$ cat src/rtl/enc_snapshot_ctrl_pkg.sv
// ---------------------------------------------------------------------------
// enc_snap_pkg
// Shared definitions for the encoder snapshot/readout controller:
//   - read-select codes for the low two bits of the read address
//   - controller state encoding
//   - stale-counter saturation value and status-word packing helper
// Optional feature macro used by the block: ENC_SNAP_STALE_EN
// ---------------------------------------------------------------------------
package enc_snap_pkg;

    typedef enum logic [1:0] {
        ST_IDLE    = 2'd0,
        ST_CAPTURE = 2'd1,
        ST_DONE    = 2'd2
    } snap_state_e;

    localparam logic [1:0] SEL_PERIOD = 2'd0;
    localparam logic [1:0] SEL_ACC    = 2'd1;
    localparam logic [1:0] SEL_TCUR   = 2'd2;
    localparam logic [1:0] SEL_STATUS = 2'd3;

    localparam logic [7:0] STALE_MAX  = 8'hFF;

    // flags = buffered period[31:30] (overflow, dir)
    function automatic logic [31:0] status_word(input logic [1:0] flags,
                                                input logic [7:0] stale,
                                                input logic [7:0] seq);
        return {flags, 14'd0, stale, seq};
    endfunction

endpackage

$ cat src/rtl/enc_snapshot_ctrl_if.sv
// ---------------------------------------------------------------------------
// enc_snap_if
// Host-side handshake bundle of the snapshot controller.
//   snap_req  : snapshot request level (master -> slave)
//   snap_busy : controller not idle     (slave -> master)
//   snap_done : one-cycle capture-complete pulse
//   rd_req    : read strobe, rd_addr = {channel, sel}
//   rd_ack    : one-cycle read acknowledge, rd_data valid with it
//   rd_data   : read data, held until the next acknowledge
// Modports: master (host / register mux), slave (controller).
// ---------------------------------------------------------------------------
interface enc_snap_if #(
    parameter int CH_BITS = 2
) ();
    logic               snap_req;
    logic               snap_busy;
    logic               snap_done;
    logic               rd_req;
    logic [CH_BITS+1:0] rd_addr;
    logic               rd_ack;
    logic [31:0]        rd_data;

    modport master (
        output snap_req, rd_req, rd_addr,
        input  snap_busy, snap_done, rd_ack, rd_data
    );

    modport slave (
        input  snap_req, rd_req, rd_addr,
        output snap_busy, snap_done, rd_ack, rd_data
    );
endinterface

$ cat src/rtl/enc_snapshot_ctrl_stale_cnt.sv
// ---------------------------------------------------------------------------
// enc_stale_cnt
// Per-channel staleness counter. On each capture strobe the count
// increments (saturating at STALE_MAX) when the new period[21:0] equals the
// buffered one, otherwise it clears. Only instantiated when
// ENC_SNAP_STALE_EN is defined.
// Ports:
//   clk, reset   : clock, synchronous active-low reset
//   cap_i        : capture strobe (controller in CAPTURE)
//   new_per_i    : incoming period[21:0]
//   old_per_i    : buffered period[21:0]
//   cnt_o        : 8-bit saturating stale count
// ---------------------------------------------------------------------------
module enc_stale_cnt
    import enc_snap_pkg::*;
(
    input  logic        clk,
    input  logic        reset,
    input  logic        cap_i,
    input  logic [21:0] new_per_i,
    input  logic [21:0] old_per_i,
    output logic [7:0]  cnt_o
);

    logic [7:0] cnt_q;
    logic [7:0] cnt_d;

    always_comb begin
        cnt_d = cnt_q;
        if (cap_i) begin
            if (new_per_i == old_per_i) begin
                cnt_d = (cnt_q == STALE_MAX) ? cnt_q : cnt_q + 8'd1;
            end else begin
                cnt_d = 8'd0;
            end
        end
    end

    always_ff @(posedge clk) begin
        if (!reset) begin
            cnt_q <= 8'd0;
        end else begin
            cnt_q <= cnt_d;
        end
    end

    assign cnt_o = cnt_q;

endmodule

$ cat src/rtl/enc_snapshot_ctrl.sv
// ---------------------------------------------------------------------------
// enc_snapshot_ctrl
// Atomically captures period/acc/t_cur of all encoder channels into a
// shadow buffer on host request and serves single-cycle word reads from it.
// Ports:
//   clk, reset          : clock, synchronous active-low reset
//   period_in/acc_in/tcur_in : 32*NUM_ENC concatenated channel words
//   bus (enc_snap_if.slave)  : snapshot handshake and read port
// Read address = {channel, sel}; sel 0 period, 1 acc, 2 t_cur, 3 status.
// Status = {ovf, dir, 14'b0, stale[7:0], seq[7:0]}.
// Optional feature: ENC_SNAP_STALE_EN enables the per-channel stale
// counters; without it status[15:8] reads 0.
// ---------------------------------------------------------------------------
module enc_snapshot_ctrl
    import enc_snap_pkg::*;
#(
    parameter int NUM_ENC = 4,
    parameter int CH_BITS = 2
) (
    input  logic                 clk,
    input  logic                 reset,
    input  logic [32*NUM_ENC-1:0] period_in,
    input  logic [32*NUM_ENC-1:0] acc_in,
    input  logic [32*NUM_ENC-1:0] tcur_in,
    enc_snap_if.slave            bus
);

    snap_state_e state_q;
    logic        pending_q;
    logic [7:0]  seq_q;
    logic        busy_q;
    logic        done_q;

    logic [31:0] period_q [NUM_ENC];
    logic [31:0] acc_q    [NUM_ENC];
    logic [31:0] tcur_q   [NUM_ENC];
    logic [7:0]  stale    [NUM_ENC];

    logic        rd_ack_q;
    logic [31:0] rd_data_q;
    logic [31:0] rd_data_d;

    logic [CH_BITS-1:0] rd_ch;
    logic [1:0]         rd_sel;

    logic cap;
    assign cap = (state_q == ST_CAPTURE);

    // Control FSM; busy/done are registered so they line up with state.
    always_ff @(posedge clk) begin
        if (!reset) begin
            state_q   <= ST_IDLE;
            pending_q <= 1'b0;
            seq_q     <= 8'd0;
            busy_q    <= 1'b0;
            done_q    <= 1'b0;
        end else begin
            done_q <= 1'b0;
            case (state_q)
                ST_IDLE: begin
                    if (bus.snap_req) begin
                        state_q <= ST_CAPTURE;
                        busy_q  <= 1'b1;
                    end
                end
                ST_CAPTURE: begin
                    seq_q   <= seq_q + 8'd1;
                    state_q <= ST_DONE;
                    done_q  <= 1'b1;
                    if (bus.snap_req) begin
                        pending_q <= 1'b1;
                    end
                end
                ST_DONE: begin
                    // A request seen now collapses into the same single
                    // pending slot as one seen during CAPTURE.
                    if (pending_q || bus.snap_req) begin
                        state_q   <= ST_CAPTURE;
                        pending_q <= 1'b0;
                    end else begin
                        state_q <= ST_IDLE;
                        busy_q  <= 1'b0;
                    end
                end
                default: begin
                    state_q <= ST_IDLE;
                    busy_q  <= 1'b0;
                end
            endcase
        end
    end

    // Shadow buffer: loaded at the edge that ends the CAPTURE cycle.
    always_ff @(posedge clk) begin
        if (!reset) begin
            for (int k = 0; k < NUM_ENC; k++) begin
                period_q[k] <= 32'd0;
                acc_q[k]    <= 32'd0;
                tcur_q[k]   <= 32'd0;
            end
        end else if (cap) begin
            for (int k = 0; k < NUM_ENC; k++) begin
                period_q[k] <= period_in[32*k +: 32];
                acc_q[k]    <= acc_in[32*k +: 32];
                tcur_q[k]   <= tcur_in[32*k +: 32];
            end
        end
    end

`ifdef ENC_SNAP_STALE_EN
    for (genvar k = 0; k < NUM_ENC; k++) begin : g_stale
        enc_stale_cnt u_stale (
            .clk       (clk),
            .reset     (reset),
            .cap_i     (cap),
            .new_per_i (period_in[32*k +: 22]),
            .old_per_i (period_q[k][21:0]),
            .cnt_o     (stale[k])
        );
    end
`else
    for (genvar k = 0; k < NUM_ENC; k++) begin : g_stale
        assign stale[k] = 8'd0;
    end
`endif

    assign rd_ch  = bus.rd_addr[CH_BITS+1:2];
    assign rd_sel = bus.rd_addr[1:0];

    // Unpopulated channel indices match no k and read as zero.
    always_comb begin
        rd_data_d = 32'd0;
        for (int k = 0; k < NUM_ENC; k++) begin
            if (rd_ch == CH_BITS'(k)) begin
                case (rd_sel)
                    SEL_PERIOD: rd_data_d = period_q[k];
                    SEL_ACC:    rd_data_d = acc_q[k];
                    SEL_TCUR:   rd_data_d = tcur_q[k];
                    SEL_STATUS: rd_data_d = status_word(period_q[k][31:30],
                                                        stale[k], seq_q);
                    default:    rd_data_d = 32'd0;
                endcase
            end
        end
    end

    // Read port samples the buffer before any same-edge capture update.
    always_ff @(posedge clk) begin
        if (!reset) begin
            rd_ack_q  <= 1'b0;
            rd_data_q <= 32'd0;
        end else begin
            rd_ack_q <= bus.rd_req;
            if (bus.rd_req) begin
                rd_data_q <= rd_data_d;
            end
        end
    end

    assign bus.snap_busy = busy_q;
    assign bus.snap_done = done_q;
    assign bus.rd_ack    = rd_ack_q;
    assign bus.rd_data   = rd_data_q;

endmodule
$ cat src/flat_wrapper.sv
// flat-port wrapper written by rule: the top's interface ports become plain ports
module enc_snapshot_ctrl_flat import enc_snap_pkg::*;
#(
    parameter int NUM_ENC = 4,
    parameter int CH_BITS = 2
)
  (clk, reset, period_in, acc_in, tcur_in, bus_snap_req, bus_rd_req, bus_rd_addr, bus_snap_busy, bus_snap_done, bus_rd_ack, bus_rd_data);
  enc_snap_if #(.CH_BITS(CH_BITS)) bus_i ();
  input  logic clk;
  input  logic reset;
  input  logic [32*NUM_ENC-1:0] period_in;
  input  logic [32*NUM_ENC-1:0] acc_in;
  input  logic [32*NUM_ENC-1:0] tcur_in;
  input wire logic [$bits(bus_i.snap_req)-1:0] bus_snap_req;
  input wire logic [$bits(bus_i.rd_req)-1:0] bus_rd_req;
  input wire logic [$bits(bus_i.rd_addr)-1:0] bus_rd_addr;
  output wire logic [$bits(bus_i.snap_busy)-1:0] bus_snap_busy;
  output wire logic [$bits(bus_i.snap_done)-1:0] bus_snap_done;
  output wire logic [$bits(bus_i.rd_ack)-1:0] bus_rd_ack;
  output wire logic [$bits(bus_i.rd_data)-1:0] bus_rd_data;
  assign bus_i.snap_req = bus_snap_req;
  assign bus_i.rd_req = bus_rd_req;
  assign bus_i.rd_addr = bus_rd_addr;
  assign bus_snap_busy = bus_i.snap_busy;
  assign bus_snap_done = bus_i.snap_done;
  assign bus_rd_ack = bus_i.rd_ack;
  assign bus_rd_data = bus_i.rd_data;
  enc_snapshot_ctrl #(.NUM_ENC(NUM_ENC), .CH_BITS(CH_BITS)) u_core (.clk(clk), .reset(reset), .period_in(period_in), .acc_in(acc_in), .tcur_in(tcur_in), .bus(bus_i));
endmodule
$ cat config.mk
export PLATFORM = asap7
export DESIGN_NAME = enc_snapshot_ctrl_flat
export DESIGN_NICKNAME = d
export VERILOG_FILES = /design/src/rtl/enc_snapshot_ctrl_pkg.sv /design/src/rtl/enc_snapshot_ctrl_if.sv /design/src/rtl/enc_snapshot_ctrl_stale_cnt.sv /design/src/rtl/enc_snapshot_ctrl.sv /design/src/flat_wrapper.sv
export SDC_FILE = /design/constraint.sdc
export NUM_CORES = 1
export LEC_CHECK = 0
export ABC_AREA = 1
export BUFFER_PORTS_ARGS = -buffer_cell BUFx2_ASAP7_75t_R
export CAP_MARGIN = 25
export CORE_UTILIZATION = 60
export CORNER = BC
export CTS_CLUSTER_DIAMETER = 20
export DETAILED_ROUTE_END_ITERATION = 10
export PLACE_DENSITY = 0.89
export RECOVER_POWER = 50
export SLEW_MARGIN = 20
export SYNTH_ARGS = -nofsm -noshare
export SYNTH_HDL_FRONTEND = slang
export SYNTH_HIERARCHICAL = 1
export SYNTH_MINIMUM_KEEP_SIZE = 0
export SYNTH_SLANG_ARGS = --single-unit
$ cat constraint.sdc
# times in ps, capacitances in fF
create_clock -name clk -period 270 [get_ports clk]
set_input_delay 13.5 -clock clk [delete_from_list [all_inputs] [get_ports clk]]
set_output_delay 13.5 -clock clk [all_outputs]
set_load 2 [all_outputs]
# [Yosys cells after proc, flatten, opt, wreduce, memory -nomap -nowiden]
# Memory sizes are Yosys's and may differ from the RTL's.
# Index checks and enable logic that the tools add are counted.
[word_totals] register_bits=46 latchBits=0 ram_bits=384 mem_bits_ro=0 input_bits=392 elab_cells=75 mem_count=3
[mem_list] name="u_core.acc_q" depth=4 width=32 rd=4 rd_clocked_by_memory_dff=0 write_ports=4 line_no="enc_snapshot_ctrl.sv:35" rtl="logic [31:0] acc_q [NUM_ENC];"
[mem_list] name="u_core.period_q" depth=4 width=32 rd=4 rd_clocked_by_memory_dff=0 write_ports=4 line_no="enc_snapshot_ctrl.sv:34" rtl="logic [31:0] period_q [NUM_ENC];"
[mem_list] name="u_core.tcur_q" depth=4 width=32 rd=4 rd_clocked_by_memory_dff=0 write_ports=4 line_no="enc_snapshot_ctrl.sv:36" rtl="logic [31:0] tcur_q [NUM_ENC];"
[op_classes] n_addsub=1 mul=0 div=0 n_lt_le_gt_ge=0 eq_ne=12 shift=0 n_mux=32 bitwise_logic=13 reduce_logical=7
[op_table] cell="two-way mux 32 bit" count=16
[op_table] cell="one-hot mux 32 bit (4 select lines)" count=4
[op_table] cell="OR 1 bit" count=12
[op_table] cell="== test 2 bit, second input constant" count=5
[op_table] cell="adder 8 x 1 -> 8 bit, second input constant" count=1
[op_table] cell="two-way mux 1 bit" count=8
[op_table] cell="== test 2 x 1 -> 1 bit, second input constant" count=3
[op_table] cell="zero test 2 bit" count=3
[op_table] cell="inequality test 2 bit, second input constant" count=3
[op_table] cell="one-hot mux 2 bit (3 select lines)" count=1
[op_table] cell="AND reduction 3 bit" count=2
[op_table] cell="one-hot mux 1 bit (3 select lines)" count=1
[op_table] cell="two-way mux 2 bit" count=1
[op_table] cell="inequality test 2 x 1 -> 1 bit, second input constant" count=1
[op_table] cell="one-hot mux 1 bit (2 select lines)" count=1
[op_table] cell="nonzero test 2 bit" count=1
[op_table] cell="logical OR 1 bit" count=1
[op_table] cell="NOT 1 bit" count=1

# [Logic depth before layout (Yosys ltp)]
# Gate-level depths: netlist of run 1.
[depth] ltp_word=6 depth_mapped=9 mapped_depth_nobuf=7

# [Least setup slack after synthesis of run 1]
# Ideal clock, no wire load.
[synth_timing] path_kind="reg2reg" from="register u_core.state_q[0]" to="memory u_core.acc_q[0][0]" setup_time_ps=8.6 arrival_time_ps=166.6 path_slack_ps=94.8 stages_incl_launch_ff=7 synth_period_minus_slack_ps=175.2 path_cell_list="DFFHQNx1 -> INVx1 -> NAND2x2 -> NOR2x1 -> BUFx2 -> BUFx2 -> AO22x1"
[synth_rtl] element="from (decl)" line_no="enc_snapshot_ctrl.sv:28" rtl="snap_state_e state_q;"
[synth_rtl] element="from (signal assigned)" line_no="enc_snapshot_ctrl.sv:52" rtl="state_q <= ST_IDLE;"
[synth_rtl] element="from (signal assigned)" line_no="enc_snapshot_ctrl.sv:62" rtl="state_q <= ST_CAPTURE;"
[synth_rtl] element="from (signal assigned)" line_no="enc_snapshot_ctrl.sv:68" rtl="state_q <= ST_DONE;"
[synth_rtl] element="to (decl)" line_no="enc_snapshot_ctrl.sv:35"

==> run_results.csv, run 1 <==
group,metric,value,unit
final_layout,num_antenna_cells,0,
detailed_routing,routed-via-count,28400,
worst_setup_path,cp.required,344,ps
synthesis,syn_area,269,µm²
sta,finalHoldWorstSlack,-48.3,ps
floorplanning,fp.dieArea,536,µm²
synthesis,syn-mean-instance-area,0.135,µm²
detailed_routing,routed_via_density,7.71,
worst_setup_path,crit_path_end_kind,"flip-flop",
place,detailed_place_hpwl,4810,µm
synthesis,post_synth_num_cell_types,29,
status,violations,"hold timing, setup timing",
worst_setup_path,timing.critical_path.from_type,"flip-flop",
detailed_routing,route.m4.wl,1770,µm
global_routing,globalRouteTotalUtil,18.3,%
synthesis,synth_top_flop_cell,"DFFHQNx1",
sta,timing.final.hold_violations,401,
min_path,class_of_the_most_critical_hold_timing_path,"input pin to flip-flop",
synthesis,synth_cells,1996,
place,numPortBuffers,426,
detailed_routing,detail_route.iter0.violations,798,
cts,numCtsBuffers,48,
synthesis,ys_seq_elements,430,
floorplanning,die_h,23.2,µm
sta,fin_worst_skew,7.11,ps
synthesis,yosysTopAreaCell,"DFFHQNx1",
sta,worst_slack,-9.65,ps
worst_setup_path,critPathMaxFanout,119,
detailed_routing,wl_m2,2770,µm
cts,clock_latency,82,ps
detailed_routing,detail-route-antenna-nets,0,
place,gp_congestion,0.581,
status,status,"finished with violations",
cts,cts.path.max_buffers,3,
final_layout,post_synthesis_to_final_layout_area_growth,46.0,%
cts,cts.sink_count,430,
sta,min_period_over_period,104,%
detailed_routing,detailroute.wirelength.m3,5520,µm
sta,setup_tns,-201,ps
sta,tightest_slew,241,ps
global_routing,grt_max_degree,120,
sta,final_max_slew_viol_count,0,
floorplanning,rows,78,
floorplanning,ios,427,
cts,clk_pin_slew,15,ps
synthesis,post-synth-top-count-cell,"INVx1",
sta,fmaxAchievable,3580,MHz
place,post-place-cells,2475,
synthesis,mappedNetlistNets,2388,
final_layout,finalNetCount,3889,
detailed_routing,avgRoutedWirePerCell,2.98,µm
global_routing,grt_pass1_wl,12400,µm
synthesis,synthTopCellsByArea,"DFFHQNx1, AO22x1, INVx1, AOI22x1, AO21x1",
power_and_ir_drop,power_density,14800,nW/µm²
cts,cts_tree,"built",
floorplanning,core_area,445,µm²
cts,cts-htree-levels,2,
final_layout,fin_cells,3688,
power_and_ir_drop,static-leakage-power,237,nW
cts,cts_repair_resize_count,0,
synthesis,synth-warning-count,33,
worst_setup_path,setup.worst_path.class,"flip-flop to flip-flop",
sta,timing.final.setup_violations,45,
final_layout,final_design_utilization,88.2,%
synthesis,synth_top_cell_area_share,46.7,%
cts,clk_root_buffer_cell,"BUFx4",
detailed_routing,drc,0,
sta,final.min_clock_period,280,ps
run,maxcap_violations,0,
synthesis,ys_async_sr_fraction,0,%
detailed_routing,route.final.wire_length,11000,µm
worst_setup_path,crit_arrival,353,ps
synthesis,ys_top_cells_by_count,"INVx1, DFFHQNx1, AO22x1",
cts,post_cts.repair.setup_buffers,0,
floorplanning,start_util,60.4,%
power_and_ir_drop,peakVddDrop,9660,µV
synthesis,ys_seq_area_share,46.7,%
final_layout,proportion_of_layout_cells_with_a_drive_suffix_above_1,49.6,%
detailed_routing,first_pass_iters,4,
global_routing,first_global_vias,22200,
sta,rsz_0062_raised_after_global_routing,"false",
global_routing,grt.overflow.total,0,
floorplanning,die_width,23.2,µm
sta,max_slew_margin,24.8,%
-- layout by cell type, fill, tap and decap left out --
master / count
BUFx2: 1582
INVx1: 444
DFFHQNx1: 430
AO22x1: 387
AO21x1: 153
NAND2x1: 116
AOI22x1: 113
AOI21x1: 61
BUFx8: 44
AND2x2: 35
AND3x1: 32
OA21x2: 22
BUFx3: 21
NOR2x1: 19
BUFx4f: 13
BUFx6f: 9
OAI21x1: 8
BUFx12: 6
NAND3x1: 6
NOR3x1: 6
BUFx4: 5
NOR2x2: 3
OA211x2: 2
XOR2x2: 2
OR4x1: 2
AOI211x1: 2
INVx3: 1
NAND2x2: 1
AND2x4: 1
AO32x1: 1
INVx4: 1
XNOR2x2: 1
AND4x1: 1
OR2x2: 1
BUFx24: 1
-- worst max-delay path, cell delays in order (launching register included) --
cell	delay, ps
DFFHQNx1	47
INVx1	15
NAND2x2	26
NOR2x2	18
BUFx3	42
AO22x1	47
BUFx2	15
-- cell families after synthesis --
family	synth area share, %
simple gates	7.67
flops	46.7
compound gates	34.1
xor+xnor	0.179
buf+inv	11.4
-- metrics by stage --
step | power (mW) | hold WS (ps) | instance area [µm²] | setup slack, ps
2_1_floorplan | 3.18 | 13.5 | 269 | 94.8
3_3_place_gp | 3.38 | 29.0 | 298 | 64.3
3_5_place_dp | 3.39 | 29.1 | 298 | 59.8
4_1_cts | 5.45 | -53.7 | 348 | 50.0
5_1_grt | 5.88 | -53.2 | 392 | 7.74
6_report | 5.82 | -48.3 | 392 | -9.65
-- flip-flops by register name (all words and copies together), names as in the netlist --
register	flops
u_core/acc_q	128
u_core/bus.rd_ack	1
u_core/bus.rd_data	32
u_core/bus.snap_busy	1
u_core/bus.snap_done	1
u_core/pending_q	1
u_core/period_q	128
u_core/seq_q	8
u_core/state_q	2
u_core/tcur_q	128
-- power by group --
part | switching [mW] | total [mW] | internal, mW
sequential | 0.0599 | 2.66 | 2.60
combinational | 0.540 | 1.11 | 0.566
clock | 0.933 | 2.05 | 1.12
total | 1.53 | 5.82 | 4.28
-- metal layers --
layer,vias up,track usage (%),part of all wire [%]
M1,9737,-,-
M2,14100,37.1,25
M3,3685,39.7,50
M4,850,6.76,16
M5,18,5.56,8.1
M6,12,0,0.082
M7,-,0,0.27
-- final cells by class --
class	count	area [µm²]
fillers	1174	52.3
well taps	156	4.55
clock buffers	84	12.3
inverters	445	19.5
flip-flops and latches	430	125
multi-input cells	975	113
clock inverters	1	0.0729
repair buffers	1597	118
-- final timing paths --
check | from | to | slack (ps) | cells past startpoint
hold / removal | period_in[7] | u_core/period_q[0][7] | -48 | 2
hold reg to reg | u_core/bus.rd_data[9] | u_core/bus.rd_data[9] | 46 | 2
setup reg to reg | u_core/state_q[0] | u_core/acc_q[1][26] | -10 | 6
setup / recovery | u_core/state_q[0] | u_core/acc_q[1][26] | -10 | 6
-- repair_timing --
action                                  4_1_cts  5_1_grt
hold endpoints to repair                    416      408
hold buffers                                513      615
endpoints found under the setup margin        0        0
(Power assumes the default switching activity.)
==> run 2: changes to the inputs <==
Settings changed: SYNTH_HIERARCHICAL 1 to unset, SYNTH_MINIMUM_KEEP_SIZE 0 to unset.
==> run 2 against run 1 <==
  * The flow still finishes with violations (hold timing, setup timing)
  * First-iteration DRC count down 12%
  * Worst hold slack improved by 18 ps
  * Wire length up 2.7%
  * Largest power group unchanged
  * Sequential cell count unchanged
  * Global-route usage rose by 0.58 points
  * Clock power barely moved
  * Cell count rose by 0.41%
  * Die area up 0.14%
  * Critical path depth stayed put
  * Synthesized cell count up 0.70%
  * Utilization up 0.20 points
  * Clock skew increased by 1.6 ps
==> run_results.csv, run 2 <==
group,metric,value,unit
detailed_routing,routed-via-count,28900,
cts,post_cts.repair.setup_buffers,0,
min_path,hold-path-cell-count,4,
detailed_routing,avgRoutedWirePerCell,3.05,µm
cts,cts-htree-levels,2,
sta,timing.final.hold_violations,393,
sta,tightest_slew,199,ps
cts,clk_root_buffer_cell,"BUFx4",
synthesis,synth_top_flop_cell,"DFFHQNx1",
floorplanning,die_width,23.2,µm
sta,setup_tns,-279,ps
detailed_routing,first_pass_iters,4,
worst_setup_path,crit_path_end_kind,"flip-flop",
floorplanning,core_area,445,µm²
worst_setup_path,timing.reg2reg.setup_slack,-13,ps
worst_setup_path,crit_arrival,359,ps
global_routing,first_global_vias,22300,
final_layout,post_synthesis_to_final_layout_area_growth,46.1,%
floorplanning,rows,78,
synthesis,post_synthesis_share_of_cell_area_spent_on_xor_and_xnor_gates,0.119,%
floorplanning,die_h,23.2,µm
sta,worst_slack,-13.5,ps
place,place_worst_setup_slack,48.2,ps
cts,cts.sink_count,430,
final_layout,fillCellCount,1243,
sta,final_max_slew_viol_count,0,
detailed_routing,drc,0,
synthesis,ys_async_sr_fraction,0,%
sta,max_slew_margin,37.7,%
worst_setup_path,reg2reg_from,"u_core.state_q[0]",
detailed_routing,detail_route.iter0.violations,701,
cts,cts_tree,"built",
worst_setup_path,cp.required,346,ps
final_layout,proportion_of_layout_cells_with_a_drive_suffix_above_1,49.8,%
worst_setup_path,timing.critical_path.from_type,"flip-flop",
cts,clk_pin_slew,15,ps
floorplanning,ios,427,
final_layout,num_antenna_cells,0,
sta,rsz_0062_raised_after_global_routing,"false",
floorplanning,fp.dieArea,537,µm²
final_layout,mostFrequentLayoutCells,"BUFx2, INVx1, DFFHQNx1",
detailed_routing,detailroute.wirelength.m3,5490,µm
synthesis,synth_top_cell_area_share,46.6,%
run,maxcap_violations,0,
place,gp_congestion,0.600,
sta,min_period_over_period,105,%
detailed_routing,routed_via_density,7.79,
global_routing,grt.overflow.total,0,
cts,cts.path.max_buffers,3,
final_layout,finalNetCount,3909,
synthesis,synth-simple-area-share,7.89,%
min_path,worst_hold_startpoint,"acc_in[21]",
final_layout,mostFrequentLayoutCell,"BUFx2",
synthesis,synth-warning-count,1,
power_and_ir_drop,static-leakage-power,238,nW
synthesis,ys_top_cells_by_count,"INVx1, DFFHQNx1, AO22x1",
detailed_routing,route.m4.wl,1940,µm
synthesis,synth_cells,2010,
sta,final.min_clock_period,283,ps
global_routing,grt_pass1_wl,12600,µm
worst_setup_path,setup.worst_path.class,"flip-flop to flip-flop",
synthesis,mappedNetlistNets,2402,
worst_setup_path,ff2ff_path_depth,6,
worst_setup_path,r2r_end,"u_core.acc_q[3][19]",
sta,fmaxAchievable,3530,MHz
synthesis,synth-adder-area-share,0,%
global_routing,globalRouteTotalUtil,18.9,%
detailed_routing,detail-route-antenna-nets,0,
worst_setup_path,critPathMaxFanout,113,
min_path,hold_path_end,"u_core.acc_q[0][21]",
synthesis,syn-mean-instance-area,0.134,µm²
sta,timing.final.setup_violations,37,
global_routing,grt_max_degree,157,
synthesis,ys_seq_elements,430,
synthesis,synth_compound_gate_area_share,34.0,%
cts,numCtsBuffers,48,
power_and_ir_drop,peakVddDrop,9430,µV
cts,cts_repair_resize_count,0,
detailed_routing,wl_m2,2930,µm
place,detailed_place_hpwl,5240,µm
min_path,class_of_the_most_critical_hold_timing_path,"input pin to flip-flop",
synthesis,post-synth-top-count-cell,"INVx1",
sta,fin_worst_skew,8.74,ps
status,violations,"hold timing, setup timing",
status,status,"finished with violations",
cts,count_of_hold_fix_buffers_inserted_at_cts,516,
power_and_ir_drop,power_density,14800,nW/µm²
detailed_routing,route.final.wire_length,11300,µm
cts,clock_latency,83,ps
sta,finalHoldWorstSlack,-30.4,ps
synthesis,main_combinational_cell_family_by_area_after_synthesis,"compound AO/OA/AOI/OAI gates",
synthesis,ys_seq_area_share,46.6,%
synthesis,syn_area,269,µm²
synthesis,yosysTopAreaCell,"DFFHQNx1",
floorplanning,start_util,60.5,%
synthesis,post_synth_num_cell_types,27,
synthesis,synthTopCellsByArea,"DFFHQNx1, AO22x1, INVx1, AOI22x1, AO21x1",
final_layout,biggestRegsByFlops,"u_core.acc_q (128), u_core.period_q (128), u_core.tcur_q (128)",
place,numPortBuffers,426,
run 2: cell type report:
class	count	area (µm²)	share of cell area (%)
flip-flops and latches	430	125	31.9
repair buffers	1601	118	30.1
multi-input cells	987	113	28.8
inverters	449	19.7	5.00
clock buffers	80	12.3	3.13
well taps	156	4.55	1.16
run 2: kinds of logic (layout without fill, tap and decap cells):
kind of cell              after synthesis  after routing
AOI/OAI and AO/OA                     752            752
buffers and inverters                 593           2130
DFF                                   430            430
and+or+nand+nor                       233            233
xor gates and xnor gates                2              2
run 2: worst max path at each step:
stage	from	endpoint	cells after the start
6_report	u_core.state_q[0]	u_core.acc_q[3][19]	6
5_1_grt	u_core.state_q[0]	u_core.acc_q[0][29]	6
4_1_cts	u_core.state_q[0]	u_core.period_q[3][19]	6
3_5_place_dp	u_core.state_q[0]	u_core.period_q[3][17]	5
3_3_place_gp	bus_rd_addr[1]	u_core.bus.rd_data[18]	10
2_1_floorplan	u_core.state_q[0]	u_core.acc_q[3][0]	6
run 2: stage by stage:
step           instances  cell area, µm²  total power [mW]  util (%)
2_1_floorplan       2010             269              3.18         -
3_3_place_gp        2486             298              3.37      67.1
3_5_place_dp        2486             298              3.38      67.1
4_1_cts             3082             348              5.46      78.3
5_1_grt             3703             393              5.87      88.4
6_report            3703             393              5.83      88.4
run 2: per-layer routing:
metal	global-route usage [%]	share of wire, %
M7	0	0.32
M6	0	0.12
M5	6.42	7.8
M4	7.56	17
M3	38.0	49
M2	40.6	26
run 2: power breakdown:
| group | switching [mW] | total, mW | internal, mW |
|---|---|---|---|
| sequential | 0.0619 | 2.66 | 2.60 |
| combinational | 0.532 | 1.10 | 0.564 |
| clock | 0.928 | 2.07 | 1.14 |
| total | 1.52 | 5.83 | 4.30 |
run 2: critical path, cell delays in order (launching register included):
cell	delay (ps)
DFFHQNx1	47
INVx1	11
NAND2x1	36
NOR2x2	30
BUFx6f	30
AO22x1	44
BUFx2	15
==> run 3: changes to the inputs <==
Clock period 270 ps to 330 ps, I/O delays scaled along.
==> run 3 against run 2 <==
  * The run ends with hold timing unresolved
  * Combinational power down 18%
  * Worst setup slack improved by 51 ps
  * First-iteration DRC count up 1.9%
  * Die area did not move
  * Sequential share of layout area is essentially flat
  * Worst hold slack got worse by 17 ps
  * Largest cell class unchanged
  * Count of clock-buffer cells in the layout grew 2
  * Power decreased by 19%
  * Cell count about the same
  * Via count increased by 0.47%
  * Critical path type unchanged
==> run_results.csv, run 3 (synthesized netlist as in run 2, its figures left out) <==
group,metric,value,unit
sta,fin_worst_skew,7.62,ps
final_layout,finalNetCount,3908,
detailed_routing,routed-via-count,29000,
power_and_ir_drop,peakVddDrop,7570,µV
place,gp_congestion,0.628,
place,detailed_place_hpwl,5260,µm
final_layout,final_design_utilization,88.3,%
detailed_routing,detail-route-antenna-nets,0,
detailed_routing,detail_route.iter0.violations,714,
power_and_ir_drop,intPower,3.48,mW
place,placed_area,298,µm²
floorplanning,die_h,23.2,µm
global_routing,grt.overflow.total,0,
sta,finalHoldWorstSlack,-47.5,ps
worst_setup_path,cp.required,406,ps
detailed_routing,detailroute.wirelength.m3,5470,µm
floorplanning,fp.dieArea,537,µm²
detailed_routing,wl_m2,2940,µm
cts,cts.path.max_buffers,3,
run,maxcap_violations,0,
power_and_ir_drop,static-leakage-power,238,nW
sta,final_max_slew_viol_count,0,
detailed_routing,first_pass_iters,4,
cts,cts.sink_count,430,
power_and_ir_drop,power.sequential.fraction,45.9,%
sta,worst_slack,37.5,ps
min_path,class_of_the_most_critical_hold_timing_path,"input pin to flip-flop",
cts,clk_pin_slew,13,ps
worst_setup_path,timing.critical_path.from_type,"flip-flop",
sta,timing.final.setup_violations,0,
detailed_routing,avgRoutedWirePerCell,3.06,µm
power_and_ir_drop,p_clk_share,35.2,%
worst_setup_path,path_cells,"INVx1 -> NAND2x1 -> NOR2x2 -> BUFx6f -> AO22x1 -> BUFx2",
worst_setup_path,crit_path_end_kind,"flip-flop",
sta,tightest_slew,184,ps
detailed_routing,routed_via_density,7.83,
place,place_worst_setup_slack,87.5,ps
cts,count_of_hold_fix_buffers_inserted_at_cts,516,
detailed_routing,route.final.wire_length,11400,µm
cts,cts_repair_resize_count,0,
cts,cts-htree-levels,2,
global_routing,globalRouteTotalUtil,19.0,%
sta,rsz_0062_raised_after_global_routing,"false",
cts,cts_tree,"built",
sta,fmaxAchievable,3420,MHz
status,status,"finished with violations",
global_routing,grt_max_degree,82,
floorplanning,start_util,60.5,%
worst_setup_path,crit_arrival,369,ps
final_layout,layout.cell_area.non_filler,393,µm²
power_and_ir_drop,sw_frac_of_total,26.6,%
detailed_routing,drc,0,
cts,post_cts.repair.setup_buffers,0,
worst_setup_path,timing.critical_path.slowest_stage_cell,"NOR2x2",
sta,max_slew_margin,42.4,%
sta,min_period_over_period,88.6,%
global_routing,first_global_vias,22400,
worst_setup_path,cp_slowest_stage_delay,53,ps
global_routing,grt_pass1_wl,12700,µm
cts,clk_root_buffer_cell,"BUFx4",
cts,clock_latency,84,ps
power_and_ir_drop,p_sw,1.26,mW
floorplanning,core_area,445,µm²
power_and_ir_drop,total_power,4.74,mW
detailed_routing,route.m4.wl,1980,µm
power_and_ir_drop,power_density,12100,nW/µm²
final_layout,num_antenna_cells,0,
floorplanning,die_width,23.2,µm
min_path,hold-path-cell-count,2,
final_layout,proportion_of_layout_cells_with_a_drive_suffix_above_1,49.8,%
final_layout,post_synthesis_to_final_layout_area_growth,46.0,%
floorplanning,rows,78,
status,violations,"hold timing",
sta,final.min_clock_period,293,ps
worst_setup_path,ff2ff_path_depth,6,
sta,timing.final.hold_violations,401,
worst_setup_path,critPathMaxFanout,75,
floorplanning,ios,427,
final_layout,mostFrequentLayoutCells,"BUFx2, INVx1, DFFHQNx1",
power_and_ir_drop,power_frac_comb,18.9,%
worst_setup_path,setup.worst_path.class,"flip-flop to flip-flop",
final_layout,mostFrequentLayoutCell,"BUFx2",
sta,setup_tns,0,ps
final_layout,biggestRegsByFlops,"u_core.acc_q (128), u_core.period_q (128), u_core.tcur_q (128)",
place,numPortBuffers,426,
cts,numCtsBuffers,48,
## run 3: path summary, 6_finish.rpt
path,slack [ps],to,start
setup / recovery,37,u_core.tcur_q[3][8],u_core.state_q[0]
hold reg to reg,46,u_core.bus.rd_data[29],u_core.bus.rd_data[29]
hold / removal,-48,u_core.pending_q,bus_snap_req
setup reg to reg,37,u_core.tcur_q[3][8],u_core.state_q[0]
## run 3: power groups by stage
stage	logic [mW]	clock network, mW	registers (mW)
floorplan	0.378	0	2.22
global placement	0.530	0	2.23
detailed placement	0.536	0	2.23
CTS	0.670	1.59	2.17
global route	0.909	1.69	2.18
finish	0.897	1.67	2.18
## run 3: layout make-up
| type | count | area, µm² |
|---|---|---|
| Tap cell | 156 | 4.55 |
| Clock inverter | 1 | 0.0729 |
| Clock buffer | 82 | 12.0 |
| Timing Repair Buffer | 1600 | 118 |
| Multi-Input combinational cell | 987 | 113 |
| Fill cell | 1188 | 51.9 |
| Inverter | 449 | 19.7 |
| Sequential cell | 430 | 125 |
## run 3: metal layers
metal  part of all wire, %  track usage (%)  vias to the layer above
M6                    0.19                0                       18
M5                     8.0             6.62                       28
M4                      17             8.34                      849
M2                      26             41.1                    14400
M1                       -                -                     9780
M7                    0.36                0                        -
M3                      48             37.4                     3908
## run 3: critical path, delay by kind of cell, from the launching register on
kind            cells  cell delay [ps]
buf+inv             3               61
flops               1               47
simple gates        2               90
compound gates      1               39
## run 3: per-stage QoR
stage,hold WS [ps],std cells
after floorplan,16.5,2010
after global placement,32.0,2488
after detailed placement,32.2,2488
after CTS,-52.7,3087
after global routing,-52.1,3705
final,-47.5,3705
